This design was run with modified .lib files in place of the original ASAP7 PDK's. Gate delays, capacitances and power were changed (see the excerpt below), so these are not the results of the original ASAP7. The PDK's .lef, .gds and wire RC files are unchanged.

[src/rtl/sram_mem_stage.sv]
// Memory-stage access unit: splits each 32-bit load/store into two 16-bit
// accesses on an external asynchronous SRAM and freezes the pipeline meanwhile.
module sram_mem_stage #(
  parameter int unsigned SRAM_WAIT = 2,
  parameter logic [31:0] ADDR_BASE = 32'd1024
) (
  input  logic        clk,
  input  logic        rst,
  input  logic        mem_read,
  input  logic        mem_write,
  input  logic [31:0] address,
  input  logic [31:0] write_data,
  output logic [31:0] read_data,
  output logic        ready,
  output logic [17:0] sram_addr,
  output logic [15:0] sram_dq_out,
  output logic        sram_dq_oe,
  output logic        sram_we_n,
  input  logic [15:0] sram_dq_in,
  output logic [1:0]  dbg_state
);

  typedef enum logic [1:0] {S_IDLE, S_LOW, S_HIGH, S_DONE} state_e;

  localparam logic [3:0] LAST = 4'(SRAM_WAIT - 1);

  state_e      state_q, state_d;
  logic [3:0]  cnt_q, cnt_d;
  logic        is_wr_q, is_wr_d;
  logic [16:0] wa_q, wa_d;
  logic [31:0] wdata_q, wdata_d;
  logic [31:0] rdata_q;
  logic [17:0] addr_q, addr_d;
  logic [15:0] dout_q, dout_d;
  logic        oe_q, oe_d;
  logic        we_n_q, we_n_d;

  logic        req;
  logic        last;
  logic        start;
  logic        in_access_d;
  logic [31:0] offset;
  logic        unused_bits;

  assign req    = mem_read | mem_write;
  assign last   = (cnt_q == LAST);
  assign start  = (state_q == S_IDLE) && req;
  assign offset = address - ADDR_BASE;
  assign unused_bits = ^{offset[31:19], offset[1:0]};

  // ready=1 means the EX/MEM register may advance on the next edge; when it
  // is 0 the register holds mem_read/mem_write/address/write_data stable.
  assign ready = ((state_q == S_IDLE) && !req) || (state_q == S_DONE);

  always_comb begin
    state_d = state_q;
    cnt_d   = cnt_q;
    case (state_q)
      S_IDLE: begin
        if (req) begin
          state_d = S_LOW;
          cnt_d   = 4'd0;
        end
      end
      S_LOW: begin
        if (last) begin
          state_d = S_HIGH;
          cnt_d   = 4'd0;
        end else begin
          cnt_d = cnt_q + 4'd1;
        end
      end
      S_HIGH: begin
        if (last) begin
          state_d = S_DONE;
          cnt_d   = 4'd0;
        end else begin
          cnt_d = cnt_q + 4'd1;
        end
      end
      default: state_d = S_IDLE;
    endcase
  end

  // Bus outputs are registered from the next state so they line up with it.
  always_comb begin
    is_wr_d     = start ? mem_write  : is_wr_q;
    wa_d        = start ? offset[18:2] : wa_q;
    wdata_d     = start ? write_data : wdata_q;
    in_access_d = (state_d == S_LOW) || (state_d == S_HIGH);
    oe_d        = is_wr_d && in_access_d;
    we_n_d      = !(oe_d && (cnt_d != LAST));
    addr_d      = addr_q;
    dout_d      = dout_q;
    if (state_d == S_LOW) begin
      addr_d = {wa_d, 1'b0};
      if (is_wr_d) dout_d = wdata_d[15:0];
    end else if (state_d == S_HIGH) begin
      addr_d = {wa_d, 1'b1};
      if (is_wr_d) dout_d = wdata_d[31:16];
    end
  end

  always_ff @(posedge clk) begin
    if (rst) begin
      state_q <= S_IDLE;
      cnt_q   <= 4'd0;
      is_wr_q <= 1'b0;
      wa_q    <= 17'd0;
      wdata_q <= 32'd0;
      rdata_q <= 32'd0;
      addr_q  <= 18'd0;
      dout_q  <= 16'd0;
      oe_q    <= 1'b0;
      we_n_q  <= 1'b1;
    end else begin
      state_q <= state_d;
      cnt_q   <= cnt_d;
      is_wr_q <= is_wr_d;
      wa_q    <= wa_d;
      wdata_q <= wdata_d;
      addr_q  <= addr_d;
      dout_q  <= dout_d;
      oe_q    <= oe_d;
      we_n_q  <= we_n_d;
      if (!is_wr_q && last && (state_q == S_LOW))  rdata_q[15:0]  <= sram_dq_in;
      if (!is_wr_q && last && (state_q == S_HIGH)) rdata_q[31:16] <= sram_dq_in;
    end
  end

  assign read_data   = rdata_q;
  assign sram_addr   = addr_q;
  assign sram_dq_out = dout_q;
  assign sram_dq_oe  = oe_q;
  assign sram_we_n   = we_n_q;
  assign dbg_state   = state_q;

endmodule

[config.mk]
export PLATFORM = asap7
export DESIGN_NAME = sram_mem_stage
export DESIGN_NICKNAME = d
export VERILOG_FILES = /design/src/rtl/sram_mem_stage.sv
export SDC_FILE = /design/constraint.sdc
export NUM_CORES = 1
export LEC_CHECK = 0
export BUFFER_PORTS_ARGS = -buffer_cell BUFx4_ASAP7_75t_R
export CAP_MARGIN = 15
export CORE_AREA = 1.2 1.2 14.6 13.5
export CORNER = TC
export DETAILED_ROUTE_END_ITERATION = 6
export DIE_AREA = 0 0 15.8 14.7
export GPL_TIMING_DRIVEN = 0
export PLACE_DENSITY = 0.87
export SYNTH_ARGS = -nofsm -noshare
export SYNTH_HDL_FRONTEND = slang
export SYNTH_SLANG_ARGS = --single-unit
export TC_NLDM_LIB_FILES = /design/modified/asap7sc7p5t_AO_RVT_TT_nldm_211120.lib /design/modified/asap7sc7p5t_INVBUF_RVT_TT_nldm_220122.lib /design/modified/asap7sc7p5t_OA_RVT_TT_nldm_211120.lib /design/modified/asap7sc7p5t_SIMPLE_RVT_TT_nldm_211120.lib /design/modified/asap7sc7p5t_SEQ_RVT_TT_nldm_220123.lib
export TNS_END_PERCENT = 10
[constraint.sdc]
# times in ps, capacitances in fF
create_clock -name clk -period 250 [get_ports clk]
set_clock_uncertainty 20 [all_clocks]
set_input_delay 12.5 -clock clk [delete_from_list [all_inputs] [get_ports clk]]
set_output_delay 12.5 -clock clk [all_outputs]
set_load 2 [all_outputs]
[asap7_excerpts/config.mk]
# Some lines of asap7/config.mk
# A value set with ?= is a default, which the design's own settings replace.
export DONT_USE_CELLS          = *x1p*_ASAP7* *xp*_ASAP7*
export DONT_USE_CELLS          += SDF* ICG*
export IO_PLACER_H             ?= M4
export IO_PLACER_V             ?= M5
export PLACE_DENSITY ?= 0.60
export MIN_ROUTING_LAYER       ?= M2
export MIN_CLK_ROUTING_LAYER   ?= M4
export MAX_ROUTING_LAYER       ?= M7
[asap7_excerpts/tech.lef]
# Some lines of asap7/lef/asap7_tech_1x_201209.lef
LAYER M2
  TYPE ROUTING ;
  DIRECTION HORIZONTAL ;
  WIDTH 0.018 ;
  PITCH 0.045 0.036 ;
END M2
LAYER M3
  TYPE ROUTING ;
  DIRECTION VERTICAL ;
  PITCH 0.036 ;
  WIDTH 0.018 ;
END M3
LAYER M4
  TYPE ROUTING ;
  DIRECTION HORIZONTAL ;
  PITCH 0.048 ;
  WIDTH 0.024 ;
END M4
LAYER M5
  TYPE ROUTING ;
  DIRECTION VERTICAL ;
  PITCH 0.048 ;
  WIDTH 0.024 ;
END M5
LAYER M6
  TYPE ROUTING ;
  DIRECTION HORIZONTAL ;
  PITCH 0.064 ;
  WIDTH 0.032 ;
END M6
LAYER M7
  TYPE ROUTING ;
  DIRECTION VERTICAL ;
  PITCH 0.064 ;
  WIDTH 0.032 ;
  TYPE ROUTING ;
  DIRECTION VERTICAL ;
END M7
# Some lines of asap7/lef/asap7sc7p5t_28_R_1x_220121a.lef
SITE asap7sc7p5t
  CLASS CORE ;
  SIZE 0.054 BY 0.270 ;
END asap7sc7p5t
[asap7_excerpts/setRC.tcl]
# Some lines of asap7/setRC.tcl
# kohm/um and fF/um, for estimates until the routed wires are extracted.
set_layer_rc -layer M2 -resistance 4.62311E-02 -capacitance 1.84542E-01
set_layer_rc -layer M3 -resistance 3.63251E-02 -capacitance 1.53955E-01
set_layer_rc -layer M4 -resistance 2.03083E-02 -capacitance 1.89434E-01
set_layer_rc -layer M5 -resistance 1.93005E-02 -capacitance 1.71593E-01
set_layer_rc -layer M6 -resistance 1.18619E-02 -capacitance 1.76146E-01
set_layer_rc -layer M7 -resistance 1.25311E-02 -capacitance 1.47030E-01
set_wire_rc -signal -resistance 3.23151E-02 -capacitance 1.73323E-01
set_wire_rc -clock -resistance 5.13971E-02 -capacitance 1.44549E-01
[asap7_excerpts/modified/cells.lib]
/* modified .lib (not the original values) */
/* An excerpt, not the whole library; the values are the modified ones that the flow read. Cells:
   for some kinds of gate, the type with the most instances after synthesis of the first run. It
   also covers part of the worst setup path after layout of the first run. Delay tables are given
   for some arcs of that path, cut to the rows and columns near its slews and loads. Where several
   tables fit an arc's edges, the slowest sets its delay; tables that set no delay on this path are
   left out. The other tables are samples, cut to their first index points. All files have the units
   and conditions of the first. Everything else is left out. */
/* /design/modified/asap7sc7p5t_AO_RVT_TT_nldm_211120.lib (modified) */
library (asap7sc7p5t_AO_RVT_TT_nldm_211120) {
  delay_model : table_lookup;
  capacitive_load_unit (1,ff);
  leakage_power_unit : "1pW";
  time_unit : "1ps";
  voltage_unit : "1V";
  nom_voltage : 0.7;
  lu_table_template (delay_template_7x7_x1) {
    variable_1 : input_net_transition;
    variable_2 : total_output_net_capacitance;
  }
  cell (AO21x1_ASAP7_75t_R) {
    area : 0.08748;
    leakage_power () {
      value : 131.04;
    }
    pin (Y) {
      direction : output;
      function : "(A1 * A2) + (B)";
      timing () {
        related_pin : "A2";
        timing_sense : positive_unate;
        timing_type : combinational;
        cell_rise (delay_template_7x7_x1) {
          index_1 ("10, 20");
          index_2 ("1.44, 2.88, 5.76");
          values ( \
            "23.5699, 30.1171, 42.6661", \
            "26.7112, 33.2866, 45.8235" \
          );
        }
      }
    }
    pin (A1) {
      direction : input;
      capacitance : 0.739513;
      rise_capacitance : 0.739513;
      fall_capacitance : 0.728147;
    }
    pin (A2) {
      direction : input;
      capacitance : 0.758127;
      rise_capacitance : 0.758127;
      fall_capacitance : 0.757581;
    }
    pin (B) {
      direction : input;
      capacitance : 0.75908;
      rise_capacitance : 0.750798;
      fall_capacitance : 0.75908;
    }
  }
}
/* /design/modified/asap7sc7p5t_INVBUF_RVT_TT_nldm_220122.lib (modified) */
library (asap7sc7p5t_INVBUF_RVT_TT_nldm_211120) {
  lu_table_template (delay_template_7x7_x1) {
    variable_1 : input_net_transition;
    variable_2 : total_output_net_capacitance;
  }
  cell (BUFx2_ASAP7_75t_R) {
    area : 0.0729;
    leakage_power () {
      value : 87.3126;
    }
    pin (Y) {
      direction : output;
      function : "A";
      timing () {
        related_pin : "A";
        timing_sense : positive_unate;
        timing_type : combinational;
        cell_rise (delay_template_7x7_x1) {
          index_1 ("10, 20, 40, 80");
          index_2 ("1.44, 2.88");
          values ( \
            "15.5293, 18.2231", \
            "18.2103, 20.9223", \
            "22.6559, 25.4528", \
            "28.6799, 31.5602" \
          );
        }
        cell_fall (delay_template_7x7_x1) {
          index_1 ("5, 10, 20");
          index_2 ("2.88, 5.76, 11.52");
          values ( \
            "17.6445, 21.96, 29.8961", \
            "19.0443, 23.3602, 31.2968", \
            "21.9917, 26.2527, 34.2729" \
          );
        }
      }
    }
    pin (A) {
      direction : input;
      capacitance : 0.491537;
      rise_capacitance : 0.491537;
      fall_capacitance : 0.491492;
    }
  }
  cell (INVx1_ASAP7_75t_R) {
    area : 0.04374;
    leakage_power () {
      value : 60.879;
    }
    pin (Y) {
      direction : output;
      function : "!A";
      timing () {
        related_pin : "A";
        timing_sense : negative_unate;
        timing_type : combinational;
        cell_rise (delay_template_7x7_x1) {
          index_1 ("5, 10");
          index_2 ("0.72, 1.44, 2.88");
          values ( \
            "5.11129, 7.28253, 11.5259", \
            "6.43753, 8.59577, 12.8115" \
          );
        }
      }
    }
    pin (A) {
      direction : input;
      capacitance : 0.564134;
      rise_capacitance : 0.564134;
      fall_capacitance : 0.563879;
    }
  }
}
/* /design/modified/asap7sc7p5t_OA_RVT_TT_nldm_211120.lib (modified) */
library (asap7sc7p5t_OA_RVT_TT_nldm_211120) {
  lu_table_template (delay_template_7x7_x1) {
    variable_1 : input_net_transition;
    variable_2 : total_output_net_capacitance;
  }
  power_lut_template (power_template_7x7_x1) {
    variable_1 : input_transition_time;
    variable_2 : total_output_net_capacitance;
  }
  cell (OA211x2_ASAP7_75t_R) {
    area : 0.11664;
    leakage_power () {
      value : 161.615;
    }
    pin (Y) {
      direction : output;
      function : "(A1 * B * C) + (A2 * B * C)";
      internal_power () {
        related_pin : "C";
        when : "(!A1 * A2 * B)";
        rise_power (power_template_7x7_x1) {
          index_1 ("5, 10, 20");
          index_2 ("1.44, 2.88");
          values ( \
            "0.136838, 0.141333", \
            "0.135405, 0.140001", \
            "0.134384, 0.138628" \
          );
        }
      }
    }
    pin (A1) {
      direction : input;
      capacitance : 0.512497;
      rise_capacitance : 0.507279;
      fall_capacitance : 0.512497;
    }
    pin (A2) {
      direction : input;
      capacitance : 0.542753;
      rise_capacitance : 0.542484;
      fall_capacitance : 0.542753;
    }
    pin (B) {
      direction : input;
      capacitance : 0.413503;
      rise_capacitance : 0.413503;
      fall_capacitance : 0.406926;
    }
    pin (C) {
      direction : input;
      capacitance : 0.424677;
      rise_capacitance : 0.424677;
      fall_capacitance : 0.415649;
    }
  }
  cell (OA21x2_ASAP7_75t_R) {
    area : 0.10206;
    pin (Y) {
      direction : output;
      function : "(A1 * B) + (A2 * B)";
      timing () {
        related_pin : "B";
        timing_sense : positive_unate;
        timing_type : combinational;
        when : "(A1 * !A2)";
        cell_rise (delay_template_7x7_x1) {
          index_1 ("5, 10");
          index_2 ("2.88, 5.76");
          values ( \
            "18.3388, 22.9318", \
            "19.1661, 23.7691" \
          );
        }
      }
    }
    pin (A1) {
      direction : input;
      capacitance : 0.582418;
      rise_capacitance : 0.574502;
      fall_capacitance : 0.582418;
    }
    pin (A2) {
      direction : input;
      capacitance : 0.614136;
      rise_capacitance : 0.61312;
      fall_capacitance : 0.614136;
    }
    pin (B) {
      direction : input;
      capacitance : 0.601287;
      rise_capacitance : 0.601287;
      fall_capacitance : 0.593367;
    }
  }
  cell (OAI22x1_ASAP7_75t_R) {
    area : 0.1458;
    pin (Y) {
      direction : output;
      function : "(!A1 * !A2) + (!B1 * !B2)";
      timing () {
        related_pin : "B2";
        timing_sense : negative_unate;
        timing_type : combinational;
        when : "(A1 * !A2 * !B1)";
        cell_fall (delay_template_7x7_x1) {
          index_1 ("10, 20");
          index_2 ("0.72, 1.44");
          values ( \
            "7.54574, 9.1008", \
            "8.99741, 10.7209" \
          );
        }
      }
    }
    pin (A1) {
      direction : input;
      capacitance : 1.12378;
      rise_capacitance : 1.10693;
      fall_capacitance : 1.12378;
    }
    pin (A2) {
      direction : input;
      capacitance : 1.26861;
      rise_capacitance : 1.26861;
      fall_capacitance : 1.2666;
    }
    pin (B1) {
      direction : input;
      capacitance : 1.02769;
      rise_capacitance : 1.02592;
      fall_capacitance : 1.02769;
    }
    pin (B2) {
      direction : input;
      capacitance : 1.17788;
      rise_capacitance : 1.17788;
      fall_capacitance : 1.16162;
    }
  }
}
/* /design/modified/asap7sc7p5t_SIMPLE_RVT_TT_nldm_211120.lib (modified) */
library (asap7sc7p5t_SIMPLE_RVT_TT_nldm_211120) {
  lu_table_template (delay_template_7x7_x1) {
    variable_1 : input_net_transition;
    variable_2 : total_output_net_capacitance;
  }
  power_lut_template (power_template_7x7_x1) {
    variable_1 : input_transition_time;
    variable_2 : total_output_net_capacitance;
  }
  cell (AND2x2_ASAP7_75t_R) {
    area : 0.08748;
    leakage_power () {
      value : 134.807;
    }
    pin (Y) {
      direction : output;
      function : "(A * B)";
      timing () {
        related_pin : "A";
        timing_sense : positive_unate;
        timing_type : combinational;
        cell_rise (delay_template_7x7_x1) {
          index_1 ("5, 10, 20");
          index_2 ("1.44, 2.88, 5.76");
          values ( \
            "15.1086, 17.8946, 22.7351", \
            "16.0504, 18.828, 23.6871", \
            "17.8454, 20.6182, 25.4649" \
          );
        }
      }
    }
    pin (A) {
      direction : input;
      capacitance : 0.575158;
      rise_capacitance : 0.575158;
      fall_capacitance : 0.559423;
    }
    pin (B) {
      direction : input;
      capacitance : 0.626323;
      rise_capacitance : 0.62597;
      fall_capacitance : 0.626323;
    }
  }
  cell (NAND2x1_ASAP7_75t_R) {
    area : 0.08748;
    leakage_power () {
      value : 79.3749;
    }
    pin (Y) {
      direction : output;
      function : "(!A) + (!B)";
      timing () {
        related_pin : "B";
        timing_sense : negative_unate;
        timing_type : combinational;
        cell_rise (delay_template_7x7_x1) {
          index_1 ("20, 40");
          index_2 ("0.72, 1.44");
          values ( \
            "15.837, 19.9681", \
            "21.1533, 26.7896" \
          );
        }
      }
      internal_power () {
        related_pin : "B";
        rise_power (power_template_7x7_x1) {
          index_1 ("5, 10, 20");
          index_2 ("0.72, 1.44, 2.88");
          values ( \
            "0.118276, 0.122981, 0.126792", \
            "0.113623, 0.117309, 0.121573", \
            "0.10902, 0.111825, 0.116073" \
          );
        }
      }
    }
    pin (A) {
      direction : input;
      capacitance : 0.881263;
      rise_capacitance : 0.881263;
      fall_capacitance : 0.849034;
    }
    pin (B) {
      direction : input;
      capacitance : 0.881395;
      rise_capacitance : 0.88007;
      fall_capacitance : 0.881395;
    }
  }
  cell (NOR2x1_ASAP7_75t_R) {
    area : 0.08748;
    leakage_power () {
      value : 81.2422;
    }
    pin (Y) {
      direction : output;
      function : "(!A * !B)";
      timing () {
        related_pin : "A";
        timing_sense : negative_unate;
        timing_type : combinational;
        cell_rise (delay_template_7x7_x1) {
          index_1 ("5, 10, 20");
          index_2 ("0.72, 1.44");
          values ( \
            "9.4011, 12.243", \
            "10.9242, 13.7885", \
            "13.3423, 16.5296" \
          );
        }
      }
    }
    pin (A) {
      direction : input;
      capacitance : 1.26171;
      rise_capacitance : 1.21432;
      fall_capacitance : 1.26171;
    }
    pin (B) {
      direction : input;
      capacitance : 1.28165;
      rise_capacitance : 1.28165;
      fall_capacitance : 1.27853;
    }
  }
  cell (OR3x1_ASAP7_75t_R) {
    area : 0.08748;
    leakage_power () {
      value : 87.92;
    }
    pin (Y) {
      direction : output;
      function : "(A) + (B) + (C)";
      timing () {
        related_pin : "A";
        timing_sense : positive_unate;
        timing_type : combinational;
        cell_rise (delay_template_7x7_x1) {
          index_1 ("5, 10");
          index_2 ("0.72, 1.44, 2.88");
          values ( \
            "12.2403, 15.0558, 20.4062", \
            "13.782, 16.5921, 21.951" \
          );
        }
      }
    }
    pin (A) {
      direction : input;
      capacitance : 0.603339;
      rise_capacitance : 0.603339;
      fall_capacitance : 0.6012;
    }
    pin (B) {
      direction : input;
      capacitance : 0.564123;
      rise_capacitance : 0.552578;
      fall_capacitance : 0.564123;
    }
    pin (C) {
      direction : input;
      capacitance : 0.564415;
      rise_capacitance : 0.551792;
      fall_capacitance : 0.564415;
    }
  }
  cell (XOR2x2_ASAP7_75t_R) {
    area : 0.16038;
    leakage_power () {
      value : 145.97;
    }
    pin (Y) {
      direction : output;
      function : "(A * !B) + (!A * B)";
      timing () {
        related_pin : "A";
        timing_sense : positive_unate;
        timing_type : combinational;
        when : "!B";
        cell_rise (delay_template_7x7_x1) {
          index_1 ("5, 10");
          index_2 ("1.44, 2.88, 5.76");
          values ( \
            "15.9022, 18.5991, 23.2212", \
            "16.7349, 19.43, 24.052" \
          );
        }
      }
    }
    pin (A) {
      direction : input;
      capacitance : 1.13263;
      rise_capacitance : 1.03215;
      fall_capacitance : 1.13263;
    }
    pin (B) {
      direction : input;
      capacitance : 1.1956;
      rise_capacitance : 1.1956;
      fall_capacitance : 1.18613;
    }
  }
}
/* /design/modified/asap7sc7p5t_SEQ_RVT_TT_nldm_220123.lib (modified) */
library (asap7sc7p5t_SEQ_RVT_TT_nldm_220123) {
  lu_table_template (delay_template_7x7) {
    variable_1 : input_net_transition;
    variable_2 : total_output_net_capacitance;
  }
  power_lut_template (passive_power_template_7x1) {
    variable_1 : input_transition_time;
  }
  cell (DFFHQNx1_ASAP7_75t_R) {
    area : 0.2916;
    leakage_power () {
      value : 273.387;
    }
    pin (QN) {
      direction : output;
      function : "IQN";
      timing () {
        related_pin : "CLK";
        timing_sense : non_unate;
        timing_type : rising_edge;
        cell_fall (delay_template_7x7) {
          index_1 ("5, 10, 20");
          index_2 ("1.44, 2.88, 5.76");
          values ( \
            "39.4907, 45.977, 55.6695", \
            "40.8459, 47.3328, 57.0256", \
            "43.3987, 49.8844, 59.5796" \
          );
        }
      }
    }
    pin (CLK) {
      direction : input;
      capacitance : 0.474736;
      rise_capacitance : 0.474467;
      fall_capacitance : 0.474736;
      internal_power () {
        when : "(!D * !QN)";
        fall_power (passive_power_template_7x1) {
          index_1 ("5, 10");
          values ( \
            "0.286919, 0.285203" \
          );
        }
      }
    }
    pin (D) {
      direction : input;
      capacitance : 0.558822;
      rise_capacitance : 0.558822;
      fall_capacitance : 0.555706;
    }
    ff (IQN,IQNN) {
      clocked_on : "CLK";
      next_state : "!D";
    }
  }
}
# results with the modified .lib
# Yosys cells after proc, flatten, opt, wreduce, memory -nomap -nowiden
# Index checks and enable logic that the tools add are counted.
dict set report classes {
  n_addsub 2
  eq_ne 9
  muxes 16
  n_bitwise 1
  reduce_logical 17
}
# operator count
set op_table {}
lappend op_table {{16-bit two-way mux} 4}
lappend op_table {{18-bit two-way mux} 2}
lappend op_table {{32-bit two-way mux} 1}
lappend op_table {{19-bit by 11-bit subtractor with 19-bit output, second input constant} 1}
lappend op_table {{17-bit two-way mux} 1}
lappend op_table {{4-bit two-way mux} 2}
lappend op_table {{4-bit one-hot mux with 2 select lines} 1}
lappend op_table {{1-bit logical AND} 7}
lappend op_table {{2-bit equality test, second input constant} 3}
lappend op_table {{2-bit two-way mux} 3}
lappend op_table {{2-bit one-hot mux with 3 select lines} 1}
lappend op_table {{4-bit by 1-bit adder with 4-bit output, second input constant} 1}
lappend op_table {{2-bit by 1-bit equality test with 1-bit output, second input constant} 2}
lappend op_table {{4-bit by 1-bit equality test with 1-bit output, second input constant} 1}
lappend op_table {{2-bit != test, second input constant} 2}
lappend op_table {{4-bit by 1-bit != test with 1-bit output, second input constant} 1}
lappend op_table {{2-bit OR reduction} 2}
lappend op_table {{1-bit zero test} 3}
lappend op_table {{3-bit AND reduction} 1}
lappend op_table {{2-bit zero test} 1}
lappend op_table {{1-bit logical OR} 2}
lappend op_table {{2-bit nonzero test} 1}
lappend op_table {{1-bit two-way mux} 1}
lappend op_table {{1-bit OR} 1}
dict set report totals {
  register_bits 124
  inputBits 84
  output_inout_bits 71
  wordCells 57
}

# Longest topological paths before layout
# Gate-level depths: netlist of the first run.
dict set report logic_depth {
  ltp_word 8
  ltp_mapped 8
  depth_no_buf 5
}

# Worst setup path after synthesis of the first run
# OpenSTA, ideal clock, no wires.
dict set report synth_path {
  path_type {register to register}
  from {register cnt_q[0]}
  to {register dout_q[5] (netlist: sram_dq_out[5])}
  t_arrival_ps 217.2
  required_time_ps 213.6
  setup_slack_ps -3.6
  path_stages_with_launch 9
  n_path_buf 3
  path_cell_list {DFFHQNx1 -> BUFx2 -> INVx1 -> AND4x1 -> BUFx2 -> OAI21x1 -> BUFx2 -> AO21x1 -> OAI22x1}
}
dict set report synth_between {
  elab_chain_len 6
  word_cells_on_any_way 11
  cone_classes {5 x eq/ne; 4 x mux; 2 x reduce/logical}
}
# item line_no
set synth_lines {}
lappend synth_lines {{from (decl)} 28} ;# logic [3:0] cnt_q, cnt_d;
lappend synth_lines {{from (signal assigned)} 118} ;# cnt_q <= cnt_d;
lappend synth_lines {{4-bit by 1-bit equality test with 1-bit output *} 46} ;# assign last = (cnt_q == LAST);
lappend synth_lines {{2-bit two-way mux (on tied branches)} {74, 66}}
lappend synth_lines {{2-bit one-hot mux with 3 select lines *} 58} ;# case (state_q)
lappend synth_lines {{2-bit equality test / 2-bit by 1-bit equality test with 1-bit output (equally long branches)} {98, 95}}
lappend synth_lines {{2-bit != test (no source line) / 2-bit nonzero test (equally long branches)} --}
lappend synth_lines {{3-bit AND reduction (no source line)} --}
lappend synth_lines {{to (signal assigned)} 123} ;# dout_q <= dout_d;
lappend synth_lines {{to (decl)} 34} ;# logic [15:0] dout_q, dout_d;
# Mark *: on every way between the ends. The rest lies on a longest branch, timed or not.
# A chain may end at the register's enable or synchronous reset.

# Worst setup path in the final report of the first run
dict set report layout_path {
  from {register state_q[0] (netlist: dbg_state[0])}
  to {register dout_q[11] (netlist: sram_dq_out[11])}
}
dict set report layout_between {
  elab_chain_len 6
  word_cells_on_any_way 20
  cone_classes {6 x eq/ne; 10 x mux; 4 x reduce/logical}
}
# item line_no
set layout_lines {}
lappend layout_lines {{from (decl)} 27} ;# state_e state_q, state_d;
lappend layout_lines {{from (signal assigned)} 117} ;# state_q <= state_d;
lappend layout_lines {{branches (longest 6 deep; another with 2-bit one-hot mux with 3 select lines)} --}
# Parallel ways; which one is timed is not known. The select of a mux whose other input is x is not followed.

# Use of the excerpt's cells after synthesis of the first run
# cell count area_um2
set synth_cells_by_type {}
lappend synth_cells_by_type {DFFHQNx1 124 36.158}
lappend synth_cells_by_type {NAND2x1 91 7.961}
lappend synth_cells_by_type {OA211x2 79 9.215}
lappend synth_cells_by_type {INVx1 78 3.412}
lappend synth_cells_by_type {BUFx2 39 2.843}
lappend synth_cells_by_type {NOR2x1 33 2.887}
lappend synth_cells_by_type {OA21x2 29 2.960}
lappend synth_cells_by_type {AO21x1 27 2.362}
lappend synth_cells_by_type {OAI22x1 17 2.479}
lappend synth_cells_by_type {OR3x1 12 1.050}
lappend synth_cells_by_type {AND2x2 10 0.875}
lappend synth_cells_by_type {XOR2x2 3 0.481}
lappend synth_cells_by_type {{other types (20)} 45 5.161}
lappend synth_cells_by_type {{all cells} 587 77.843}

# Worst setup path after layout of the first run, arc by arc
# Loads are pin plus wire capacitance. Wire resistance can move a delay away from a plain table lookup.
dict set report layout_launch {
  path_type {register to register}
  launch_clock_arrival_ps 66.2
}
# cell pins edge_in_out input_wire_delay_ps input_slew_ps load_cap_fF cell_delay_ps out_arrival_ps
set layout_arcs {}
lappend layout_arcs {DFFHQNx1 {CLK to QN} {rise to fall} 0.0 13.1 1.60 42.3 108.5}
lappend layout_arcs {BUFx4f {A to Y} {fall to fall} 0.1 20.5 9.94 23.9 132.5}
lappend layout_arcs {OA211x2 {C to Y} {fall to fall} 1.1 19.2 3.42 33.8 167.3}
lappend layout_arcs {BUFx2 {A to Y} {fall to fall} 0.4 16.4 11.44 29.9 197.7}
lappend layout_arcs {NAND2x1 {B to Y} {fall to rise} 1.3 39.8 0.97 23.0 222.0}
lappend layout_arcs {BUFx2 {A to Y} {rise to rise} 0.1 24.3 0.88 18.1 240.2}
lappend layout_arcs {OA21x2 {B to Y} {rise to rise} 0.1 7.1 3.09 18.8 259.1}
lappend layout_arcs {AO21x1 {A2 to Y} {rise to rise} 0.3 14.2 1.46 24.9 284.4}
lappend layout_arcs {OAI22x1 {B2 to Y} {rise to fall} 0.2 19.1 0.89 9.3 293.8}
dict set report layout_capture {
  t_arrival_ps 293.9
  required_time_ps 293.1
  setup_slack_ps -0.7
}

# results with the modified .lib
==> results.sh, run 1 <==
export IMPL_required_ps=293
export IMPL_status="finished, violations left"
export IMPL_max_cap_violations=0
export IMPL_crit_chain="BUFx4f -> OA211x2 -> BUFx2 -> NAND2x1 -> BUFx2 -> OA21x2 -> AO21x1 -> OAI22x1"
export IMPL_ys_warn_count=1
export IMPL_synth_adder_area_share_pct=0
export IMPL_htreeDepth=4
export IMPL_whs_ps=0.559
export IMPL_clock_latency_ps=66
export IMPL_synthSimpleGateAreaFrac_pct=18.6
export IMPL_antenna_cells=0
export IMPL_setup_slack_ps=-0.747
export IMPL_synth_compound_area_share_pct=25.1
export IMPL_cts_buffers=17
export IMPL_seq_area_sq_um=36.2
export IMPL_crit_path_frequent_cell="BUFx2"
export IMPL_synth_area_leaders="DFFHQNx1, OA211x2, NAND2x1"
export IMPL_vdd_ir_drop_max_mv=4.28
export IMPL_gp_congestion=0.581
export IMPL_final_common_cell="BUFx2"
export IMPL_path_clk_slew_ps=13
export IMPL_synth_area_per_cell_sq_um=0.133
export IMPL_dp_hpwl_microns=1340
export IMPL_core_area_sq_um=162
export IMPL_rsz0062_at_grt="true"
export IMPL_slew_headroom_pct=77.5
export IMPL_grtUsageTotal_pct=11.0
export IMPL_yosysSeqAreaShare_pct=46.5
export IMPL_clock_fmax_ghz=3.99
export IMPL_cts_tree="built"
export IMPL_start_util_pct=48.0
export IMPL_cts_max_path_buffers=2
export IMPL_yosysUniqueCellTypes=32
export IMPL_powerDensity_mw_per_mm2=10300
export IMPL_drt_wl_total_microns=2240
export IMPL_worstSetupStartpointType="flip-flop"
export IMPL_syn_nets=671
export IMPL_grt_pass1_wl_microns=3290
export IMPL_clock_sinks=124
export IMPL_synth_comb_area_leader="compound AO/OA/AOI/OAI gates"
export IMPL_routedWlPerCell_microns=2.06
export IMPL_dieHeight_microns=14.7
export IMPL_synth_top_cell_area_share_pct=46.5
export IMPL_num_rows=45
export IMPL_finalCritPeriodShare_pct=100
export IMPL_setup_viol=1
export IMPL_violations="negative setup slack"
export IMPL_p_leak_nw=101
export IMPL_crit_type="reg2reg"
export IMPL_crit_slowest_cell="DFFHQNx1"
export IMPL_drv_slew=0
export IMPL_critPathMaxStageDelay_ps=42
export IMPL_fp_dieW_microns=15.8
export IMPL_syn_to_final_growth_pct=52.6
export IMPL_rrSetupSlack_ps=-0.7
export IMPL_post_route_min_period_ps=251
export IMPL_gr_total_overflow=0
export IMPL_grt_pass1_vias=6808
export IMPL_pre_cts_ws_ps=-27.1
export IMPL_fillers=624
export IMPL_postRouteAntennaNets=0
export IMPL_post_drt_via_cell_ratio=6.77
export IMPL_finalPower_mw=1.23
export IMPL_clockRootBuffer="BUFx4"
export IMPL_final_cell_mix="BUFx2, BUFx4, DFFHQNx1, NAND2x1, OA211x2"
export IMPL_synth_cells=587
export IMPL_vias=7355
export IMPL_io_buffers=137
export IMPL_worstSetupEndpointType="flip-flop"
export IMPL_timing_hold_violations_final=0
export IMPL_drc_errors=0
export IMPL_multi_input_area_sq_um=34.9
export IMPL_arrival_ps=294
export IMPL_synth_xor_xnor_area_share_pct=0.824
export IMPL_tightest_slew_ps=72.1
export IMPL_yosysTopAreaCell="DFFHQNx1"
export IMPL_final_nets=1068
export IMPL_drive_above_1_share_pct=59.4
export IMPL_die_area_sq_um=232
export IMPL_hold_class="in2reg"
export IMPL_drt_initial_drc_count=143
export IMPL_drtPass1Iterations=4
export IMPL_syn_cell_area_sq_um=77.8
export IMPL_ios=155
export IMPL_ys_ff_latch=124
export IMPL_utilization_pct=73.3
export IMPL_crit_path_max_fanout=10
export IMPL_grt_max_degree=17
-- critical path: cells and delay by family (launching register included) --
kind / cells / cell delay [ps]
AOI/OAI and AO/OA: 4 / 87
buffers and inverters: 3 / 72
DFF: 1 / 42
and+or+nand+nor: 1 / 23
-- cells in the mapped netlist --
library cell  count
BUFx2            39
OAI22x1          17
AND4x1            1
NAND2x1          91
INVx2             1
AO21x2            1
OR4x1             1
BUFx6f            1
AO221x1           1
OA22x2            1
OAI21x1           7
NAND2x2           1
XNOR2x2           1
AO32x1            2
DFFHQNx1        124
OA21x2           29
AOI21x1           5
AND3x1            8
AOI211x1          3
INVx1            78
BUFx12f           1
XOR2x2            3
OR5x1             1
AO21x1           27
OR2x2             4
AND2x2           10
OR3x1            12
NOR2x1           33
OR3x2             1
OA211x2          79
BUFx3             3
AND3x2            1
-- metrics by stage --
step / cell area, sq um / instances / setup TNS, ps
after floorplan: 77.9 / 587 / -36.8
after global placement: 94.5 / 814 / -630
after detailed placement: 94.5 / 814 / -817
after CTS: 114 / 1020 / -0.570
after global routing: 119 / 1086 / -26.6
final: 119 / 1086 / -0.747
-- area by class of cell --
class / instances / area share [%]
Inverter: 79 / 2.93
Sequential cell: 124 / 30.4
Clock buffer: 21 / 3.69
Timing Repair Buffer: 378 / 26.7
Clock inverter: 10 / 1.20
Buffer: 44 / 3.40
Multi-Input combinational cell: 340 / 29.4
Tap cell: 90 / 2.21
-- kinds of logic after synthesis --
kind of cell	count (synthesis)
AO/OA/AOI/OAI	172
AND/OR/NAND/NOR	164
flip-flops	124
buffers and inverters	123
XOR/XNOR	4
-- where the power goes --
group          leakage [nW]  internal, mW  switching [mW]
Sequential             33.0         0.336          0.0268
Combinational          62.7         0.157           0.222
Clock                  5.70         0.226           0.260
Total                   101         0.719           0.509
-- metal layers --
metal  up-vias  global-route usage, %  part of all wire (%)  routed length, microns
M1        2749                      -                     -                       -
M2        3900                   22.7                    33                     750
M3         570                   23.7                    52                    1160
M4         136                   2.85                   9.8                     220
M5           0                   3.82                   4.9                     109
M6           0                      0                     0                       0
M7           -                      0                     0                       0
-- path summary, 6_finish.rpt --
path,start,endpoint,cells after the start
max reg2reg,dbg_state[0],sram_dq_out[11],8
max,dbg_state[0],sram_dq_out[11],8
min reg2reg,sram_dq_out[6],sram_dq_out[6],1
min,address[9],wa_q[7],6
-- registers in the layout (all words and copies together) (netlist names), 2 cells and up --
signal       flops
read_data       32
sram_addr       18
cnt_q            4
sram_dq_out     16
dbg_state        2
wdata_q         32
wa_q            17
-- what timing repair did --
item / 4_1_cts / 5_1_grt
hold endpoints to repair: 118 / 52
setup buffers: 3 / 7
setup endpoints to repair: 71 / 66
gates resized for setup: 22 / 9
hold buffers: 172 / 59
pin swaps: 4 / 4
(Power assumes the default switching activity.)
==> inputs of run 2 (changes only) <==
--- a/config.mk
+++ b/config.mk
@@ -5,12 +5,13 @@
 export SDC_FILE = /design/constraint.sdc
 export NUM_CORES = 1
 export LEC_CHECK = 0
+export ABC_AREA = 1
 export BUFFER_PORTS_ARGS = -buffer_cell BUFx4_ASAP7_75t_R
 export CAP_MARGIN = 15
-export CORE_AREA = 1.2 1.2 14.6 13.5
+export CORE_AREA = 1.2 1.2 15.4 14.2
 export CORNER = TC
 export DETAILED_ROUTE_END_ITERATION = 6
-export DIE_AREA = 0 0 15.8 14.7
+export DIE_AREA = 0 0 16.6 15.4
 export GPL_TIMING_DRIVEN = 0
 export PLACE_DENSITY = 0.87
 export SYNTH_ARGS = -nofsm -noshare
# results with the modified .lib
==> results.sh, run 2 <==
export IMPL_setup_slack_ps=-1.86
export IMPL_clock_latency_ps=65
export IMPL_worstSetupStartpointType="flip-flop"
export IMPL_core_area_sq_um=180
export IMPL_path_delay_family="simple AND/OR/NAND/NOR gates"
export IMPL_htreeDepth=4
export IMPL_post_route_min_period_ps=252
export IMPL_hold_class="in2reg"
export IMPL_synth_cells=746
export IMPL_yosysSeqAreaShare_pct=40.7
export IMPL_routedWlPerCell_microns=1.77
export IMPL_timing_hold_violations_final=0
export IMPL_crit_path_frequent_cell="BUFx6f"
export IMPL_ys_warn_count=1
export IMPL_wl_m2_microns=748
export IMPL_path_clk_slew_ps=12
export IMPL_worstSetupEndpointType="flip-flop"
export IMPL_drt_initial_drc_count=93
export IMPL_drive_above_1_share_pct=46.6
export IMPL_wl_m4_microns=231
export IMPL_arrival_ps=286
export IMPL_grt_pass1_wl_microns=3350
export IMPL_crit_path_max_fanout=10
export IMPL_synthSimpleGateAreaFrac_pct=21.9
export IMPL_synth_commonest_cells="INVx1, DFFHQNx1, OAI21x1"
export IMPL_grt_max_degree=17
export IMPL_cts_max_path_buffers=2
export IMPL_vias=7228
export IMPL_drt_wl_total_microns=2090
export IMPL_fp_dieW_microns=16.6
export IMPL_yosysUniqueCellTypes=24
export IMPL_dieHeight_microns=15.4
export IMPL_synth_xor_xnor_area_share_pct=1.62
export IMPL_drv_slew=0
export IMPL_vdd_ir_drop_max_mv=4.29
export IMPL_async_flop_share_pct=0
export IMPL_ios=155
export IMPL_drtPass1Iterations=4
export IMPL_dp_hpwl_microns=1430
export IMPL_drc_errors=0
export IMPL_crit_chain="INVx3 -> AND2x2 -> AND3x1 -> OAI21x1 -> BUFx6f -> XOR2x2 -> BUFx6f -> NAND2x1 -> AND3x2"
export IMPL_final_cell_mix="BUFx2, INVx1, BUFx4, DFFHQNx1, OAI21x1"
export IMPL_ys_ff_latch=124
export IMPL_gr_total_overflow=0
export IMPL_yosysTopAreaCell="DFFHQNx1"
export IMPL_syn_cell_area_sq_um=88.9
export IMPL_rrSetupSlack_ps=-2
export IMPL_die_area_sq_um=256
export IMPL_antenna_cells=0
export IMPL_cts_buffers=17
export IMPL_synth_top_cell_area_share_pct=40.7
export IMPL_whs_ps=1.33
export IMPL_final_common_cell="BUFx2"
export IMPL_max_cap_violations=0
export IMPL_start_util_pct=49.5
export IMPL_grt_pass1_vias=6969
export IMPL_synth_comb_area_leader="compound AO/OA/AOI/OAI gates"
export IMPL_required_ps=284
export IMPL_rsz0062_at_grt="true"
export IMPL_wl_m3_microns=1030
export IMPL_clock_fmax_ghz=3.97
export IMPL_powerDensity_mw_per_mm2=13200
export IMPL_finalCritPeriodShare_pct=101
export IMPL_cts_tree="built"
export IMPL_finalPower_mw=1.65
export IMPL_critPathBufInv=3
export IMPL_violations="negative setup slack"
export IMPL_syn_nets=830
export IMPL_synth_area_leaders="DFFHQNx1, OAI21x1, NAND2x1"
export IMPL_synth_adder_area_share_pct=0
export IMPL_clock_sinks=124
export IMPL_status="finished, violations left"
export IMPL_critPathMaxStageDelay_ps=45
export IMPL_setup_viol=4
export IMPL_synth_compound_area_share_pct=22.8
export IMPL_clockRootBuffer="BUFx4"
export IMPL_tightest_slew_ps=60.6
export IMPL_grtUsageTotal_pct=10.1
export IMPL_slew_headroom_pct=81.1
export IMPL_final_nets=1161
export IMPL_p_leak_nw=106
export IMPL_post_drt_via_cell_ratio=6.11
export IMPL_yosysMostFrequentCell="INVx1"
export IMPL_gp_congestion=0.549
export IMPL_crit_slowest_cell="DFFHQNx1"
export IMPL_ys_flop_type="DFFHQNx1"
export IMPL_postRouteAntennaNets=0
export IMPL_io_buffers=138
export IMPL_syn_to_final_growth_pct=40.3
export IMPL_crit_type="reg2reg"
export IMPL_num_rows=47
export IMPL_synth_area_per_cell_sq_um=0.119
==> run 2: cell families after synthesis <==
| family | Yosys count |
|---|---|
| simple gates | 215 |
| xor+xnor | 9 |
| flops | 124 |
| buf+inv | 218 |
| compound gates | 180 |
==> run 2: worst reg2reg max path: stages (launching register included) <==
cell and delay [ps]:
DFFHQNx1 45, INVx3 13, AND2x2 21, AND3x1 20, OAI21x1 8, BUFx6f 19
XOR2x2 30, BUFx6f 22, NAND2x1 20, AND3x2 23
==> run 2: path summary, 6_finish.rpt <==
path / startpoint / to / cells past startpoint
max: cnt_q[0] / sram_addr[9] / 9
min: write_data[30] / wdata_q[30] / 7
max reg2reg: cnt_q[0] / sram_addr[9] / 9
min reg2reg: wa_q[11] / sram_addr[12] / 2
==> run 2: per-layer routing <==
| metal | share of wire [%] | GRT usage (%) |
|---|---|---|
| M4 | 11 | 3.90 |
| M2 | 36 | 21.3 |
| M5 | 4.0 | 3.01 |
| M6 | 0 | 0 |
| M3 | 49 | 20.6 |
| M7 | 0 | 0 |
==> run 2: report_power, final <==
| part | internal (mW) | leakage [nW] | switching [mW] | total [mW] |
|---|---|---|---|---|
| sequential | 0.372 | 33.0 | 0.0441 | 0.416 |
| combinational | 0.249 | 67.6 | 0.485 | 0.734 |
| clock | 0.244 | 5.69 | 0.251 | 0.495 |
==> run 2: cell type report <==
class                      instances  area [sq um]
clock buffer                      22          4.83
clock inverter                     9         0.744
inverter                         176          7.80
buffer                            42          4.02
sequential                       124          36.2
tap                               94          2.74
fill                             751          54.9
multi-input combinational        404          41.5
timing repair buffer             312          26.9
==> run 2: what timing repair did <==
action	4_1_cts	5_1_grt
setup buffers	6	1
hold buffers	166	1
resized for setup	5	15
hold endpoints to repair	118	1
pin swaps	2	2
endpoints found under the setup margin	27	35
==> run 2: stage by stage <==
| stage | worst slack, ps | instance area, sq um | cells | util, % | TNS (ps) |
|---|---|---|---|---|---|
| after global placement | -13.3 | 106 | 978 | 58.9 | -153 |
| after CTS | 0.427 | 124 | 1181 | 69.1 | 0 |
| after floorplan | 2.64 | 88.9 | 746 | - | 0 |
| after detailed placement | -14.1 | 106 | 978 | 58.9 | -197 |
| final | -1.86 | 125 | 1183 | 69.4 | -2.54 |
| after global routing | -6.09 | 125 | 1183 | 69.4 | -59.4 |
==> inputs of run 3 (changes only) <==
--- a/config.mk
+++ b/config.mk
@@ -13,7 +13,7 @@
 export DETAILED_ROUTE_END_ITERATION = 6
 export DIE_AREA = 0 0 16.6 15.4
 export GPL_TIMING_DRIVEN = 0
-export PLACE_DENSITY = 0.87
+export PLACE_DENSITY = 0.78
 export SYNTH_ARGS = -nofsm -noshare
 export SYNTH_HDL_FRONTEND = slang
 export SYNTH_SLANG_ARGS = --single-unit
# results with the modified .lib
==> results.sh, run 3 (synthesis results as in run 2) <==
export IMPL_status="completed"
export IMPL_post_route_min_period_ps=242
export IMPL_clock_latency_ps=64
export IMPL_final_common_cell="BUFx2"
export IMPL_gr_max_usage_layer="M2"
export IMPL_drt_initial_drc_count=100
export IMPL_crit_slowest_cell="DFFHQNx1"
export IMPL_final_nets=1184
export IMPL_htreeDepth=4
export IMPL_drive_above_1_share_pct=47.9
export IMPL_r2r_start="dbg_state[0]"
export IMPL_ios=155
export IMPL_endpoint="wa_q[12]"
export IMPL_whs_ps=1.77
export IMPL_final_cell_mix="BUFx2, INVx1, BUFx4, DFFHQNx1, OAI21x1"
export IMPL_clock_fmax_ghz=4.14
export IMPL_cts_tree="built"
export IMPL_cts_max_path_buffers=2
export IMPL_r2r_cells=9
export IMPL_dpl_cell_area_sq_um=106
export IMPL_worstSetupStartpointType="flip-flop"
export IMPL_slew_headroom_pct=80.5
export IMPL_finalCritPeriodShare_pct=96.6
export IMPL_tightest_slew_ps=62.3
export IMPL_clock_sinks=124
export IMPL_required_ps=285
export IMPL_grt_pass1_wl_microns=3340
export IMPL_cts_buffers=17
export IMPL_drv_slew=0
export IMPL_grtUsageTotal_pct=9.99
export IMPL_worstSetupEndpointType="flip-flop"
export IMPL_crit_path_max_fanout=10
export IMPL_drt_wl_total_microns=2070
export IMPL_clockRootBuffer="BUFx4"
export IMPL_use_m3_pct=19.2
export IMPL_syn_to_final_growth_pct=42.4
export IMPL_regToRegEndpoint="wa_q[12]"
export IMPL_num_rows=47
export IMPL_crit_start="dbg_state[0]"
export IMPL_grt_max_degree=17
export IMPL_core_area_sq_um=180
export IMPL_vias=7177
export IMPL_utilization_pct=70.4
export IMPL_p_leak_nw=108
export IMPL_grt_pass1_vias=6910
export IMPL_gr_usage_m2_pct=22.8
export IMPL_grt_use_m4_pct=3.60
export IMPL_routedWlPerCell_microns=1.71
export IMPL_powerDensity_mw_per_mm2=13000
export IMPL_postRouteAntennaNets=0
export IMPL_setup_slack_ps=8.39
export IMPL_gr_total_overflow=0
export IMPL_start_util_pct=49.5
export IMPL_final_area_sq_um=126
export IMPL_io_buffers=138
export IMPL_vdd_ir_drop_max_mv=4.24
export IMPL_pre_cts_ws_ps=-13.9
export IMPL_gp_congestion=0.554
export IMPL_fp_dieW_microns=16.6
export IMPL_timing_hold_violations_final=0
export IMPL_setup_viol=0
export IMPL_crit_type="reg2reg"
export IMPL_rrSetupSlack_ps=8
export IMPL_crit_chain="BUFx6f -> AND2x4 -> OAI21x1 -> BUFx2 -> NAND2x1 -> OAI21x1 -> OR2x2 -> BUFx2 -> INVx1"
export IMPL_arrival_ps=276
export IMPL_dieHeight_microns=15.4
export IMPL_antenna_cells=0
export IMPL_path_clk_slew_ps=12
export IMPL_post_drt_via_cell_ratio=5.95
export IMPL_drtPass1Iterations=4
export IMPL_hold_class="in2reg"
export IMPL_critPathMaxStageDelay_ps=40
export IMPL_dp_hpwl_microns=1400
export IMPL_drc_errors=0
export IMPL_fillers=861
export IMPL_rsz0062_at_grt="true"
export IMPL_die_area_sq_um=256
export IMPL_max_cap_violations=0
[run 3: through the flow]
stage	power, mW	cells	TNS, ps
floorplan	0.941	746	0
global placement	1.09	978	-165
detailed placement	1.09	978	-206
CTS	1.60	1189	0
global route	1.72	1207	-1.83
finish	1.64	1207	0
[run 3: worst min-delay path by stage]
stage,start,endpoint,cells past startpoint
final,write_data[28],wdata_q[28],7
after global routing,write_data[0],wdata_q[0],6
after CTS,write_data[0],wdata_q[0],6
after detailed placement,rst,wdata_q[0],2
after global placement,rst,wdata_q[0],2
after floorplan,address[10],wa_q[8],2
[run 3: cell type report]
type | instances | area, sq um | share of cell area (%)
multi-input combinational | 404 | 41.6 | 32.9
tap | 94 | 2.74 | 2.17
clock inverter | 9 | 0.787 | 0.622
sequential | 124 | 36.2 | 28.6
inverter | 176 | 7.79 | 6.16
clock buffer | 23 | 4.34 | 3.44
buffer | 42 | 4.11 | 3.25
timing repair buffer | 335 | 28.9 | 22.9
[run 3: what timing repair did]
item,CTS,global route
pin swaps,2,5
cloned,0,1
hold buffers,173,1
setup buffers,6,16
hold endpoints to repair,118,1
setup endpoints to repair,27,37
resized for setup,4,19
[run 3: per-layer routing]
layer  up-vias  wire length (microns)
M1        2981                      -
M2        3679                    809
M3         440                    972
M4          77                    208
M5           0                     78
M6           0                      0
M7           -                      0
[run 3: critical path: cells and delay by family (launching register included)]
kind | cells | cell delay (ps)
simple gates | 3 | 66
buf+inv | 4 | 73
flops | 1 | 40
compound gates | 2 | 30
[run 3: power breakdown]
part	switching [mW]	internal (mW)	total, mW
sequential	0.0456	0.372	0.417
combinational	0.493	0.270	0.762
clock	0.252	0.213	0.465
total	0.790	0.854	1.64
